--- src/rtl/core_pkg.sv ---
// Shared core types and widths used by the commit/retire slice.
package core_pkg;

    localparam int ISSUE_WIDTH = 2;
    localparam int ROB_ENTRIES = 32;
    localparam int IDX_W       = $clog2(ROB_ENTRIES);
    localparam int PREG_W      = 7;

    // Architectural register 31 is the zero register and never owns a mapping.
    localparam logic [4:0] XZR_IDX = 5'd31;

    typedef logic [PREG_W-1:0] preg_tag_t;

    typedef enum logic [1:0] {
        RUN      = 2'd0,
        RECOVER  = 2'd1,
        REDIRECT = 2'd2
    } retire_state_e;

endpackage

--- src/rtl/commit_retire_unit_if.sv ---
// Registered 2-wide commit stream from the ROB into the retire unit.
interface commit_retire_unit_if
    import core_pkg::*;
();
    logic [ISSUE_WIDTH-1:0]            valid;
    logic [ISSUE_WIDTH-1:0][4:0]       arch_rd;
    preg_tag_t [ISSUE_WIDTH-1:0]       phys_rd;
    logic [ISSUE_WIDTH-1:0]            exception;
    logic [ISSUE_WIDTH-1:0][IDX_W-1:0] rob_idx;
    logic [ISSUE_WIDTH-1:0]            is_store;
    logic [ISSUE_WIDTH-1:0]            is_branch;
    logic [ISSUE_WIDTH-1:0][31:0]      pc;
    logic [ISSUE_WIDTH-1:0]            br_taken;
    logic [ISSUE_WIDTH-1:0]            br_call;
    logic [ISSUE_WIDTH-1:0]            br_ret;
    logic [ISSUE_WIDTH-1:0][31:0]      br_target;

    modport master (
        output valid, arch_rd, phys_rd, exception, rob_idx, is_store, is_branch,
               pc, br_taken, br_call, br_ret, br_target
    );

    modport slave (
        input  valid, arch_rd, phys_rd, exception, rob_idx, is_store, is_branch,
               pc, br_taken, br_call, br_ret, br_target
    );
endinterface

--- src/rtl/arch_rat_table.sv ---
// Architectural RAT: 32 entries, two write ports (slot1 wins on the same
// entry) and two read ports. Read port 1 sees slot0's same-cycle write so a
// younger slot frees the tag an older slot just installed.
module arch_rat_table
    import core_pkg::*;
(
    input  logic            clk,
    input  logic            reset_n,
    input  logic [1:0]      we,
    input  logic [1:0][4:0] waddr,
    input  preg_tag_t [1:0] wdata,
    input  logic [1:0][4:0] raddr,
    output preg_tag_t [1:0] rdata,
    output preg_tag_t [31:0] rat
);
    preg_tag_t rat_reg [32];

    // Identity map at reset (XZR maps to 0); slot1 write issued last so it wins.
    always_ff @(posedge clk or negedge reset_n) begin
        if (!reset_n) begin
            for (int r = 0; r < 32; r++) begin
                rat_reg[r] <= (r < 31) ? preg_tag_t'(r) : '0;
            end
        end else begin
            if (we[0]) rat_reg[waddr[0]] <= wdata[0];
            if (we[1]) rat_reg[waddr[1]] <= wdata[1];
        end
    end

    assign rdata[0] = rat_reg[raddr[0]];
    assign rdata[1] = (we[0] && (waddr[0] == raddr[1])) ? wdata[0] : rat_reg[raddr[1]];

    generate
        for (genvar gi = 0; gi < 32; gi++) begin : g_rat_out
            assign rat[gi] = rat_reg[gi];
        end
    endgenerate
endmodule

--- src/rtl/commit_retire_unit.sv ---
// Commit/retire unit: updates the architectural RAT, frees superseded tags,
// releases stores, trains the predictor and sequences exception recovery
// (flush -> RAT restore -> fetch redirect). All outputs are registered.
// Optional macro RETIRE_PERF_CNT_EN adds saturating 64-bit retire/exception counters.
module commit_retire_unit
    import core_pkg::*;
#(
    parameter int          RECOVER_CYC = 2,
    parameter logic [31:0] EXC_VECTOR  = 32'h0000_0100
) (
    input  logic                        clk,
    input  logic                        reset_n,
    commit_retire_unit_if.slave         cm,
    output logic [ISSUE_WIDTH-1:0]      free_en,
    output preg_tag_t [ISSUE_WIDTH-1:0] free_tag,
    output logic [ISSUE_WIDTH-1:0]      st_commit_en,
    output logic [ISSUE_WIDTH-1:0][IDX_W-1:0] st_commit_idx,
    output logic [ISSUE_WIDTH-1:0]      bp_upd_en,
    output logic [ISSUE_WIDTH-1:0][31:0] bp_upd_pc,
    output logic [ISSUE_WIDTH-1:0][31:0] bp_upd_target,
    output logic [ISSUE_WIDTH-1:0]      bp_upd_taken,
    output logic [ISSUE_WIDTH-1:0]      bp_upd_call,
    output logic [ISSUE_WIDTH-1:0]      bp_upd_ret,
    output logic                        flush_en,
    output logic [IDX_W-1:0]            flush_ptr,
    output logic                        rat_restore_en,
    output preg_tag_t [31:0]            arch_rat,
    output logic                        redirect_en,
    output logic [31:0]                 redirect_pc,
    output logic [31:0]                 exc_pc,
`ifdef RETIRE_PERF_CNT_EN
    output logic [63:0]                 perf_retired,
    output logic [63:0]                 perf_exceptions,
`endif
    output logic                        busy
);
    localparam int ISSUE_W = ISSUE_WIDTH;
    localparam int CNT_W   = (RECOVER_CYC > 1) ? $clog2(RECOVER_CYC) : 1;

    retire_state_e     state_reg, state_next;
    logic [CNT_W-1:0]  cnt_reg, cnt_next;
    logic [ISSUE_W-1:0] retire_ok, exc_hit, rat_we, st_fire, bp_fire;
    logic              blocked, exc_any;
    logic [IDX_W-1:0]  exc_idx;
    logic [31:0]       exc_pc_sel;
    preg_tag_t [ISSUE_W-1:0] old_tag;

    // Slot qualification: older slots retire, the first excepting slot and all younger ones are squashed.
    always_comb begin
        retire_ok  = '0;
        exc_hit    = '0;
        blocked    = 1'b0;
        exc_idx    = cm.rob_idx[0];
        exc_pc_sel = cm.pc[0];
        for (int k = 0; k < ISSUE_W; k++) begin
            if ((state_reg == RUN) && cm.valid[k] && !blocked) begin
                if (cm.exception[k]) begin
                    exc_hit[k] = 1'b1;
                    blocked    = 1'b1;
                    exc_idx    = cm.rob_idx[k];
                    exc_pc_sel = cm.pc[k];
                end else begin
                    retire_ok[k] = 1'b1;
                end
            end
        end
        exc_any = |exc_hit;
    end

    generate
        for (genvar gi = 0; gi < ISSUE_W; gi++) begin : g_slot
            assign rat_we[gi]  = retire_ok[gi] && (cm.arch_rd[gi] != XZR_IDX);
            assign st_fire[gi] = retire_ok[gi] && cm.is_store[gi];
            assign bp_fire[gi] = retire_ok[gi] && cm.is_branch[gi];
        end
    endgenerate

    arch_rat_table u_rat (
        .clk     (clk),
        .reset_n (reset_n),
        .we      (rat_we),
        .waddr   (cm.arch_rd),
        .wdata   (cm.phys_rd),
        .raddr   (cm.arch_rd),
        .rdata   (old_tag),
        .rat     (arch_rat)
    );

    // Recovery sequencer state register.
    always_ff @(posedge clk or negedge reset_n) begin
        if (!reset_n) begin
            state_reg <= RUN;
            cnt_reg   <= '0;
        end else begin
            state_reg <= state_next;
            cnt_reg   <= cnt_next;
        end
    end

    // Next state: RECOVER is held RECOVER_CYC cycles, REDIRECT exactly one.
    always_comb begin
        state_next = state_reg;
        cnt_next   = cnt_reg;
        case (state_reg)
            RUN: begin
                if (exc_any) begin
                    state_next = RECOVER;
                    cnt_next   = '0;
                end
            end
            RECOVER: begin
                if (cnt_reg == CNT_W'(RECOVER_CYC - 1)) state_next = REDIRECT;
                else                                    cnt_next   = cnt_reg + 1'b1;
            end
            REDIRECT: state_next = RUN;
            default:  state_next = RUN;
        endcase
    end

    // Per-slot retire effects, registered one cycle after the commit sample.
    always_ff @(posedge clk or negedge reset_n) begin
        if (!reset_n) begin
            free_en       <= '0;
            free_tag      <= '0;
            st_commit_en  <= '0;
            st_commit_idx <= '0;
            bp_upd_en     <= '0;
            bp_upd_pc     <= '0;
            bp_upd_target <= '0;
            bp_upd_taken  <= '0;
            bp_upd_call   <= '0;
            bp_upd_ret    <= '0;
        end else begin
            for (int k = 0; k < ISSUE_W; k++) begin
                free_en[k]       <= rat_we[k];
                free_tag[k]      <= rat_we[k] ? old_tag[k] : '0;
                st_commit_en[k]  <= st_fire[k];
                st_commit_idx[k] <= st_fire[k] ? cm.rob_idx[k] : '0;
                bp_upd_en[k]     <= bp_fire[k];
                bp_upd_pc[k]     <= bp_fire[k] ? cm.pc[k] : '0;
                bp_upd_target[k] <= bp_fire[k] ? cm.br_target[k] : '0;
                bp_upd_taken[k]  <= bp_fire[k] & cm.br_taken[k];
                bp_upd_call[k]   <= bp_fire[k] & cm.br_call[k];
                bp_upd_ret[k]    <= bp_fire[k] & cm.br_ret[k];
            end
        end
    end

    // Flush/recovery/redirect status; flush_ptr and exc_pc hold the last exception.
    always_ff @(posedge clk or negedge reset_n) begin
        if (!reset_n) begin
            flush_en       <= 1'b0;
            flush_ptr      <= '0;
            exc_pc         <= '0;
            rat_restore_en <= 1'b0;
            redirect_en    <= 1'b0;
            redirect_pc    <= '0;
            busy           <= 1'b0;
        end else begin
            flush_en       <= exc_any;
            if (exc_any) begin
                flush_ptr <= exc_idx;
                exc_pc    <= exc_pc_sel;
            end
            rat_restore_en <= (state_next == RECOVER);
            redirect_en    <= (state_next == REDIRECT);
            redirect_pc    <= (state_next == REDIRECT) ? EXC_VECTOR : '0;
            busy           <= (state_next != RUN);
        end
    end

`ifdef RETIRE_PERF_CNT_EN
    logic [64:0] retired_sum, exc_sum;

    // Candidate counter values with a carry bit to detect saturation.
    always_comb begin
        retired_sum = {1'b0, perf_retired};
        for (int k = 0; k < ISSUE_W; k++) begin
            retired_sum = retired_sum + 65'(retire_ok[k]);
        end
        exc_sum = {1'b0, perf_exceptions} + 65'(exc_any);
    end

    // Saturating performance counters.
    always_ff @(posedge clk or negedge reset_n) begin
        if (!reset_n) begin
            perf_retired    <= '0;
            perf_exceptions <= '0;
        end else begin
            perf_retired    <= retired_sum[64] ? '1 : retired_sum[63:0];
            perf_exceptions <= exc_sum[64]     ? '1 : exc_sum[63:0];
        end
    end
`endif

    // Commit slots must fill from slot0; a lone slot1 is an upstream bug.
    assert property (@(posedge clk) disable iff (!reset_n)
        !(cm.valid[1] && !cm.valid[0]));

endmodule

--- src/flat_wrapper.sv ---
// flat-port wrapper written by rule: the top's interface ports become plain ports
module commit_retire_unit_flat import core_pkg::*;
#(
    parameter int          RECOVER_CYC = 2,
    parameter logic [31:0] EXC_VECTOR  = 32'h0000_0100
)
  (clk, reset_n, free_en, free_tag, st_commit_en, st_commit_idx, bp_upd_en, bp_upd_pc, bp_upd_target, bp_upd_taken, bp_upd_call, bp_upd_ret, flush_en, flush_ptr, rat_restore_en, arch_rat, redirect_en, redirect_pc, exc_pc, busy, cm_valid, cm_arch_rd, cm_phys_rd, cm_exception, cm_rob_idx, cm_is_store, cm_is_branch, cm_pc, cm_br_taken, cm_br_call, cm_br_ret, cm_br_target);
  commit_retire_unit_if cm_i ();
  input  logic clk;
  input  logic reset_n;
  output logic [ISSUE_WIDTH-1:0] free_en;
  output preg_tag_t [ISSUE_WIDTH-1:0] free_tag;
  output logic [ISSUE_WIDTH-1:0] st_commit_en;
  output logic [ISSUE_WIDTH-1:0][IDX_W-1:0] st_commit_idx;
  output logic [ISSUE_WIDTH-1:0] bp_upd_en;
  output logic [ISSUE_WIDTH-1:0][31:0] bp_upd_pc;
  output logic [ISSUE_WIDTH-1:0][31:0] bp_upd_target;
  output logic [ISSUE_WIDTH-1:0] bp_upd_taken;
  output logic [ISSUE_WIDTH-1:0] bp_upd_call;
  output logic [ISSUE_WIDTH-1:0] bp_upd_ret;
  output logic flush_en;
  output logic [IDX_W-1:0] flush_ptr;
  output logic rat_restore_en;
  output preg_tag_t [31:0] arch_rat;
  output logic redirect_en;
  output logic [31:0] redirect_pc;
  output logic [31:0] exc_pc;
  output logic busy;
  input wire logic [$bits(cm_i.valid)-1:0] cm_valid;
  input wire logic [$bits(cm_i.arch_rd)-1:0] cm_arch_rd;
  input wire logic [$bits(cm_i.phys_rd)-1:0] cm_phys_rd;
  input wire logic [$bits(cm_i.exception)-1:0] cm_exception;
  input wire logic [$bits(cm_i.rob_idx)-1:0] cm_rob_idx;
  input wire logic [$bits(cm_i.is_store)-1:0] cm_is_store;
  input wire logic [$bits(cm_i.is_branch)-1:0] cm_is_branch;
  input wire logic [$bits(cm_i.pc)-1:0] cm_pc;
  input wire logic [$bits(cm_i.br_taken)-1:0] cm_br_taken;
  input wire logic [$bits(cm_i.br_call)-1:0] cm_br_call;
  input wire logic [$bits(cm_i.br_ret)-1:0] cm_br_ret;
  input wire logic [$bits(cm_i.br_target)-1:0] cm_br_target;
  assign cm_i.valid = cm_valid;
  assign cm_i.arch_rd = cm_arch_rd;
  assign cm_i.phys_rd = cm_phys_rd;
  assign cm_i.exception = cm_exception;
  assign cm_i.rob_idx = cm_rob_idx;
  assign cm_i.is_store = cm_is_store;
  assign cm_i.is_branch = cm_is_branch;
  assign cm_i.pc = cm_pc;
  assign cm_i.br_taken = cm_br_taken;
  assign cm_i.br_call = cm_br_call;
  assign cm_i.br_ret = cm_br_ret;
  assign cm_i.br_target = cm_br_target;
  commit_retire_unit #(.RECOVER_CYC(RECOVER_CYC), .EXC_VECTOR(EXC_VECTOR)) u_core (.clk(clk), .reset_n(reset_n), .cm(cm_i), .free_en(free_en), .free_tag(free_tag), .st_commit_en(st_commit_en), .st_commit_idx(st_commit_idx), .bp_upd_en(bp_upd_en), .bp_upd_pc(bp_upd_pc), .bp_upd_target(bp_upd_target), .bp_upd_taken(bp_upd_taken), .bp_upd_call(bp_upd_call), .bp_upd_ret(bp_upd_ret), .flush_en(flush_en), .flush_ptr(flush_ptr), .rat_restore_en(rat_restore_en), .arch_rat(arch_rat), .redirect_en(redirect_en), .redirect_pc(redirect_pc), .exc_pc(exc_pc), .busy(busy));
endmodule
--- config.mk ---
export PLATFORM = asap7
export DESIGN_NAME = commit_retire_unit_flat
export DESIGN_NICKNAME = d
export VERILOG_FILES = /design/src/rtl/core_pkg.sv /design/src/rtl/commit_retire_unit_if.sv /design/src/rtl/arch_rat_table.sv /design/src/rtl/commit_retire_unit.sv /design/src/flat_wrapper.sv
export SDC_FILE = /design/constraint.sdc
export NUM_CORES = 1
export LEC_CHECK = 0
export BUFFER_PORTS_ARGS = -buffer_cell BUFx2_ASAP7_75t_R
export CAP_MARGIN = 40
export CELL_PAD_IN_SITES_DETAIL_PLACEMENT = 0
export CELL_PAD_IN_SITES_GLOBAL_PLACEMENT = 1
export CORE_ASPECT_RATIO = 1.1
export CORE_MARGIN = 3
export CORE_UTILIZATION = 48
export CORNER = TC
export CTS_CLUSTER_DIAMETER = 30
export DETAILED_ROUTE_END_ITERATION = 6
export PLACE_DENSITY_LB_ADDON = 0.12
export SLEW_MARGIN = 20
export SYNTH_ARGS = -nofsm -noshare
export SYNTH_HDL_FRONTEND = slang
export SYNTH_HIERARCHICAL = 1
export SYNTH_MINIMUM_KEEP_SIZE = 0
export SYNTH_SLANG_ARGS = --single-unit
--- constraint.sdc ---
# times in ps, capacitances in fF
create_clock -name clk -period 770 [get_ports clk]
set_input_delay 154 -clock clk [delete_from_list [all_inputs] [get_ports clk]]
set_output_delay 154 -clock clk [all_outputs]
set_load 2 [all_outputs]
==> metrics.txt, run 1 <==
CP max-delay cell=AND3x1; R2R Path Start=u_core/redirect_pc[8]; MaxCap Viol Count=0; post-synthesis cell type count=37; CTS Buf Count=25; slowest stage delay, CP=110 ps; Fin Setup TNS=0 ps; Critical Path Start Type=flop; crit-path cells=AND2x4 -> AND4x1 -> AND2x2 -> AND3x1 -> BUFx3 -> AO221x1 -> OA21x2; critical-path maximum fanout=26; Synth Warn #=34; Worst Tran Pin Value=around 270 ps; endpoint class of the critical path=flop; ANT nets after route=0; asr flop ratio synth=1.00; DIE AREA=around 0.0012 mm^2; Top Ports=between 600 and 700; Final min period=a little over 500 ps; Synth Register Bits=between 400 and 500; final critical-path share of the clock period=0.663; core area=779 um^2; Routability Congestion=0.620; # clock sinks=430; CP startpoint=u_core/redirect_pc[8]; final net count=approximately 3800; CTS tree=done; GR Overflow Total=0; placed insts=3908; CTS HTree Levels=1; Post-Syn Area=about 380 um^2; PwrDens=approximately 6500 mW/mm^2; Max-slew headroom=0.158; clock latency at the later pin of the worst-skew pair=about 100 ps; post-synth top area share=0.430; worst path buffer plus inverter count=1; row count=108; final non-filler cell total=just under 4000; ys flop type=DFFASRHQNx1; CP required=847 ps; post-CTS setup buffers=0; gr usage total=0.140; WP data arrival=slightly below 600 ps; status=completed; CTS Hold Buffers Added=0; Detail Placement HPWL=~11 mm; fraction of layout cells with a size suffix above 1=0.379; Resize count post-CTS=0; Max VDD drop=around 3.2 mV; ranking of synthesized cells by area=DFFASRHQNx1 43%, AO221x1 8.6%, OA211x2 6.6%; DR WL/cell=between 3 and 4 um; clock buffer depth=3; Clk pin slew, worst setup/hold paths=about 24 ps; Pre-Repair DR Iteration Count=5; drt initial violations=between 1000 and 1500; max frequency=between 1500 and 2000 MHz; first-pass GRT wire length=just under 20 mm; vias post-DR=33000; Crit Path Category=flop to flop; Residual DRC=0; Largest register FFs=about 220; leading area contributor after synthesis=DFFASRHQNx1; Chip Width=32.8 um; Final Skew=~14 ps; final setup fails=0; Syn Inst Count=around 2800; sequential area share after synthesis=0.430; unrepaired setup endpoints after global routing=false; initial core utilization=0.486; DR vias/cell=8.34; Hold Crit Class=input pin to async pin; final wirelength=approximately 14 mm; final hold viol count=0; syn_area_per_cell=between 0.1 and 0.15 um^2; Root Buffer=BUFx8; pins over their slew limit=0; cell family with most CP delay=simple AND/OR/NAND/NOR gates; ant diodes=0; DIE HEIGHT=35.5 um; Port Buffers=just over 600; vias in the first global route=about 28000; total leakage power=between 300 and 400 nW; largest net degree at the start of global routing=101; synth-to-layout area growth=16.9%
==> cells in the final DEF (no fill, tap or decap), drive strengths merged <==
cell type and instances:
AND2 209, AND3 58, AND4 12, AND5 1, AO21 45, AO22 2, AO221 240, AO222 18
AO33 8, AOI21 7, AOI211 3, BUF 666, CKINVDC 3, DFFASRHQN 430, INV 470, NAND2 250
NAND3 1, NOR2 238, OA21 235, OA211 215, OAI21 2, OR3 97, OR4 4, OR5 6
TIEHI 430, TIELO 31, XNOR2 2
==> cell usage after synthesis (all sizes together) (3+ instances only) <==
| master | count |
|---|---|
| BUF | 274 |
| AO21 | 45 |
| AOI211 | 3 |
| AND2 | 209 |
| AOI21 | 7 |
| OR5 | 6 |
| AND4 | 12 |
| OA21 | 235 |
| NAND2 | 250 |
| AND3 | 58 |
| INV | 459 |
| OA211 | 215 |
| AO221 | 240 |
| DFFASRHQN | 430 |
| NOR2 | 238 |
| OR4 | 4 |
| OR3 | 97 |
| AO222 | 18 |
| AO33 | 8 |
==> final cells by class <==
type | count | area, um^2
Clock inverter | 14 | 2.14
Tie cell | 461 | 20.2
Clock buffer | 32 | 8.56
Sequential cell | 430 | 163
Fill cell | 4450 | 337
Multi-Input combinational cell | 1653 | 173
Timing Repair Buffer | 634 | 47.6
Inverter | 459 | 20.1
Tap cell | 271 | 7.90
==> where the power goes <==
part / leakage (nW) / total [mW] / internal [mW] / switching, mW
Clock: 15.2 / 0.503 / 0.245 / 0.258
Sequential: 74.9 / 1.05 / 0.843 / 0.209
Combinational: 227 / 1.33 / 0.682 / 0.651
==> routing by layer <==
| layer | vias up | part of all wire | track usage | wire length [um] |
|---|---|---|---|---|
| M5 | 20 | 0.061 | 0.0492 | 883 |
| M1 | 10700 | - | - | - |
| M3 | 3918 | 0.45 | 0.266 | 6460 |
| M7 | - | 0.0022 | 0.00238 | 32 |
| M2 | 17700 | 0.30 | 0.295 | 4390 |
| M6 | 8 | 0.00090 | 0.000368 | 13 |
| M4 | 593 | 0.19 | 0.0768 | 2680 |
==> cells by family after synthesis <==
| family | synth area share |
|---|---|
| flops | 0.430 |
| simple gates | 0.208 |
| compound gates | 0.249 |
| xor+xnor | 0.000847 |
| other cells | 0.000346 |
| buf+inv | 0.111 |
==> path summary, 6_finish.rpt <==
path                            cells after the start                        to  slack (ps)
worst min register to register                      1            u_core/cnt_reg          58
min in group clk                                    1            u_core/cnt_reg          58
worst max register to register                      7     u_core/u_rat/rat[140]         260
worst min-delay path                                1  u_core/bp_upd_target[23]          56
max in group asynchronous                           2     u_core/u_rat/rat[116]         462
worst max-delay path                                7     u_core/u_rat/rat[140]         260
==> stage by stage <==
| stage | util | setup slack [ps] | area (um^2) | power (mW) | hold slack, ps |
|---|---|---|---|---|---|
| after detailed placement | 0.554 | 188 | 432 | 2.39 | 59.2 |
| after CTS | 0.568 | 273 | 443 | 2.88 | 58.7 |
| after global routing | 0.568 | 250 | 443 | 2.97 | 55.4 |
| after floorplan | - | 316 | 399 | 1.96 | 55.0 |
| final | 0.568 | 260 | 443 | 2.89 | 55.9 |
| after global placement | 0.554 | 194 | 432 | 2.38 | 56.7 |
No activity file was read; power rests on OpenSTA's default activity.
==> inputs of run 2 (changes only) <==
Settings changed: CORE_UTILIZATION 48 to 44.
Clock period 770 ps to 530 ps, I/O delays scaled along.
==> run 2 against run 1 <==
Effect of this change:
- first-iteration DRC count fell by 3.8%
- critical endpoint is now u_core/free_tag[7]
- sequential power rose by 46%
- clock-buffer cell count rose by 2
==> metrics.txt, run 2 (synthesis gave the netlist of run 1 again) <==
status=completed; Largest register FFs=224 (unchanged); largest net degree at the start of global routing=113 (+12%); first-pass GRT wire length=19.9 mm (+1.6%); most used cell, CP=OA211x2; M2 wire length=4.78 mm (+8.9%); fraction of layout cells with a size suffix above 1=0.381 (+0.00219); post-layout util=0.522 (-0.0467); synth-to-layout area growth=17.3%; WP data arrival=490 ps (-97 ps); gr usage total=0.133 (-0.00659); Chip Width=34.0 um (+3.6%); most common cell after layout, fill and taps aside=BUFx2; MaxCap Viol Count=0 (unchanged); Top Ports=639 (unchanged); Port Buffers=607 (unchanged); Pre-Repair DR Iteration Count=5 (unchanged); Max-slew headroom=0.188 (+0.0301); most frequent cells in the layout=608 x BUFx2, 456 x INVx1, 430 x DFFASRHQNx1, 430 x TIEHIx1, 250 x NAND2x1; ANT nets after route=0 (unchanged); critical-path maximum fanout=39 (+50%); GR Overflow Total=0 (unchanged); Final Skew=11.2 ps (-2.37 ps); final setup fails=0 (unchanged); ant diodes=0 (unchanged); crit-path cells=BUFx2 -> INVx2 -> AND2x2 -> OA211x2 -> OR5x1 -> AO21x1 -> OA211x2 -> AND3x1; CTS HTree Levels=1 (unchanged); initial core utilization=0.445 (-0.0413); final non-filler cell total=3979 (+0.63%); Filler cells=4700 (+5.6%); DR vias/cell=8.24 (-1.2%); placed insts=3934 (+0.67%); CTS Buf Count=25 (unchanged); Residual DRC=0 (unchanged); CTS Hold Buffers Added=0 (unchanged); PwrDens=9440 mW/mm^2 (+45%); CP startpoint=cm_arch_rd[6]; Max VDD drop=3.19 mV (about the same); r2r setup slk=125 ps (-134 ps); Fin Setup TNS=0 ps (unchanged); R2R Path Start=u_core/redirect_pc[8]; worst-case hold slack=16.0 ps (-39.9 ps); max frequency=~2500 MHz; clock buffer depth=3 (unchanged); # clock sinks=430 (unchanged); final critical-path share of the clock period=0.765; core area=852 um^2 (+9.3%); final net count=3857 (+0.39%); row count=113 (+4.6%); slowest stage delay, CP=66 ps (-43 ps); Final min period=405 ps; Detail Placement HPWL=10.7 mm (+2.0%); DIE AREA=0.00125 mm^2 (+7.5%); CTS tree=done; Crit Path Category=input pin to flop; Hold Crit Class=input pin to async pin; unrepaired setup endpoints after global routing=false; clock latency at the later pin of the worst-skew pair=100 ps (-4 ps); final wirelength=14.8 mm (+2.1%); drt initial violations=1296 (-3.8%); vias post-DR=32800 (-0.60%); Routability Congestion=0.628 (+1.4%); CP required=614 ps (-233 ps); DIE HEIGHT=36.8 um (+3.7%); DR WL/cell=3.71 um (+1.5%); Clk pin slew, worst setup/hold paths=16 ps (-7 ps); vias in the first global route=27600 (-1.1%); final hold viol count=0 (unchanged); CP max-delay cell=INVx2; M4 Routed Length=2.49 mm (-7.1%); endpoint class of the critical path=flop; Critical Path Start Type=input pin; Root Buffer=BUFx8; total leakage power=319 nW (+0.84%); Resize count post-CTS=0 (unchanged); Worst Tran Pin Value=260 ps (-9.64 ps); M3 WL=6.68 mm (+3.5%); pins over their slew limit=0 (unchanged); post-CTS setup buffers=0 (unchanged)
==> run 2: changes by cell type in the layout (fill, tap and decap cells not counted), moves of 2 or more <==
| cell | before | now |
|---|---|---|
| INVx5 | 1 | 3 |
| BUFx3 | 19 | 24 |
| BUFx6f | 6 | 16 |
| INVx6 | 2 | 0 |
| INVx8 | 2 | 0 |
| CKINVDCx6p67 | 2 | 0 |
==> run 2: final cells by class <==
| class | instances | area [um^2] | area share |
|---|---|---|---|
| multi-input cells | 1653 | 173 | 0.390 |
| flip-flops and latches | 430 | 163 | 0.367 |
| repair buffers | 649 | 49.6 | 0.112 |
| tie cells | 461 | 20.2 | 0.0454 |
| inverters | 459 | 20.1 | 0.0453 |
| clock buffers | 34 | 8.81 | 0.0198 |
| well taps | 283 | 8.25 | 0.0186 |
| clock inverters | 10 | 0.860 | 0.00194 |
==> run 2: worst max-delay path, delay by kind of cell <==
kind | cells | cell delay, ps
buffers and inverters | 2 | 100
AO/OA/AOI/OAI | 3 | 111
AND/OR/NAND/NOR | 3 | 141
==> run 2: stage by stage <==
stage | instance area (um^2) | total power, mW | worst slack, ps
final | 444 | 4.19 | 125
after global routing | 444 | 4.32 | 118
after CTS | 444 | 4.19 | 142
after detailed placement | 434 | 3.49 | 49.9
after global placement | 434 | 3.48 | 50.9
after floorplan | 399 | 2.85 | 124
==> run 2: layer usage <==
layer	vias to the layer above	track usage	share of wire
M2	18100	0.284	0.32
M3	3461	0.258	0.45
M5	4	0.0406	0.054
M7	-	0.000975	0.00081
M1	10800	-	-
M6	2	0.0000487	0.00027
M4	489	0.0719	0.17
==> run 2: final timing paths <==
kind / endpoint / cells past startpoint
worst min register to register: u_core/cnt_reg / 1
worst min-delay path: u_core/bp_upd_target[34] / 1
worst max register to register: u_core/u_rat/rat[84] / 8
min in group clk: u_core/st_commit_idx[7] / 2
worst max-delay path: u_core/free_tag[7] / 8
max in group asynchronous: u_core/u_rat/rat[101] / 2
==> run 2: power by group <==
group	switching [mW]	internal (mW)
registers	0.306	1.23
clock network	0.355	0.355
logic	0.956	0.996
==> inputs of run 3 (changes only) <==
Clock period 530 ps to 417 ps, I/O delays scaled along.
==> run 3 against run 2 <==
Effect of this change:
- first-iteration DRC count is 3.5% lower
- critical endpoint is now u_core/u_rat/rat[130]
- power is 28% higher
- largest cell class unchanged
- final area is 3.5% higher
- global-route usage increased by 0.21 points
- clock power increased by 26%
==> metrics.txt, run 3 (synthesis gave the netlist of run 1 again) <==
DR WL/cell=3.58 um (-3.6%); CP required=492 ps (-122 ps); DIE HEIGHT=36.8 um (unchanged); GR Overflow Total=0 (unchanged); row count=113 (unchanged); final wirelength=15.0 mm (+1.3%); # clock sinks=430 (unchanged); ant diodes=0 (unchanged); cell area after layout=460 um^2 (+3.5%); Chip Width=34.0 um (unchanged); Root Buffer=BUFx8; Crit Path Category=flop to flop; final net count=4055 (+5.1%); Top Ports=639 (unchanged); Pre-Repair DR Iteration Count=5 (unchanged); Resize count post-CTS=0 (unchanged); Fin Setup TNS=0 ps (unchanged); vias in the first global route=28700 (+4.3%); Max-slew headroom=0.341 (+0.152); Final min period=375 ps; PwrDens=11600 mW/mm^2 (+23%); Critical Path Start Type=flop; most frequent cells in the layout=756 x BUFx2, 456 x INVx1, 430 x DFFASRHQNx1, 430 x TIEHIx1, 250 x NAND2x1; endpoint class of the critical path=flop; Max VDD drop=3.84 mV (+20%); Final Skew=13.8 ps (+2.65 ps); Clk pin slew, worst setup/hold paths=17 ps (about the same); fraction of layout cells with a size suffix above 1=0.413 (+0.0316); DIE AREA=0.00125 mm^2 (unchanged); pins over their slew limit=0 (unchanged); first-pass GRT wire length=20.3 mm (+1.7%); gr usage total=0.135 (+0.00212); Largest register FFs=224 (unchanged); Routability Congestion=0.606 (-3.5%); Residual DRC=0 (unchanged); status=completed; MaxCap Viol Count=0 (unchanged); Tot Pwr=5.36 mW (+28%); clock buffer depth=3 (unchanged); total leakage power=338 nW (+5.9%); Port Buffers=607 (unchanged); most common cell after layout, fill and taps aside=BUFx2; final hold viol count=0 (unchanged); DR vias/cell=8.05 (-2.3%); largest net degree at the start of global routing=102 (-9.7%); critical-path maximum fanout=32 (-18%); final setup fails=0 (unchanged); DP Area=439 um^2 (+1.1%); Hold Crit Class=input pin to flop; synth-to-layout area growth=21.4%; CTS tree=done; CTS HTree Levels=1 (unchanged); vias post-DR=33600 (+2.6%); CTS Buf Count=25 (unchanged); r2r setup slk=42 ps (-84 ps); final critical-path share of the clock period=0.900; Detail Placement HPWL=10.9 mm (+1.8%); post-CTS setup buffers=0 (unchanged); drt initial violations=1250 (-3.5%); Worst Tran Pin Value=211 ps (-48.7 ps); clock latency at the later pin of the worst-skew pair=104 ps (+4 ps); initial core utilization=0.445 (unchanged); WP data arrival=451 ps (-39 ps); ANT nets after route=0 (unchanged); max frequency=2660 MHz; unrepaired setup endpoints after global routing=false; core area=852 um^2 (unchanged)
-- run 3: metrics by stage --
stage          setup slack [ps]  hold WS, ps   util  instances
6_report                   41.5         6.09  0.540       4178
4_1_cts                    49.3        0.102  0.539       4172
3_3_place_gp               17.9         56.6  0.515       3983
5_1_grt                    29.9       0.0173  0.540       4178
2_1_floorplan              33.9         55.0      -       3277
3_5_place_dp               15.8         57.2  0.515       3983
-- run 3: final cells by class --
class	instances	area, um^2
multi-input combinational	1653	173
sequential	430	163
inverter	459	20.1
tie	461	20.2
tap	283	8.25
fill	4749	392
clock inverter	15	1.37
clock buffer	30	8.18
timing repair buffer	847	65.3
-- run 3: final timing paths --
path,startpoint,to,depth (start not counted)
worst max-delay path,u_core/redirect_pc[8],u_core/u_rat/rat[130],7
worst min-delay path,cm_pc[55],u_core/bp_upd_pc[55],2
worst max register to register,u_core/redirect_pc[8],u_core/u_rat/rat[130],7
worst min register to register,u_core/cnt_reg,u_core/cnt_reg,1
max in group asynchronous,reset_n,u_core/u_rat/rat[142],5
min in group asynchronous,reset_n,u_core/bp_upd_target[41],3
-- run 3: metal layers --
metal  up-vias  global-route usage  wire [um]
M2       18400               0.288       4820
M4         506              0.0690       2480
M3        3594               0.266       6850
M7           -                   0          0
M1       11200                   -          -
M6           0                   0          0
M5           2              0.0406        792
-- run 3: power breakdown --
part	internal [mW]	switching [mW]
Combinational	1.29	1.22
Clock	0.430	0.465
Sequential	1.56	0.393
-- run 3: timing repair --
item	4_1_cts	5_1_grt
endpoints found under the setup margin	0	0
hold buffers	144	5
endpoints found under the hold margin	154	5
-- run 3: worst max-delay path: stages (launching register included) --
cell         delay (ps)
DFFASRHQNx1          87
AND2x4               35
AND4x1               41
AND2x2               30
AND3x1               35
BUFx6f               29
AO221x1              48
OA21x2               23
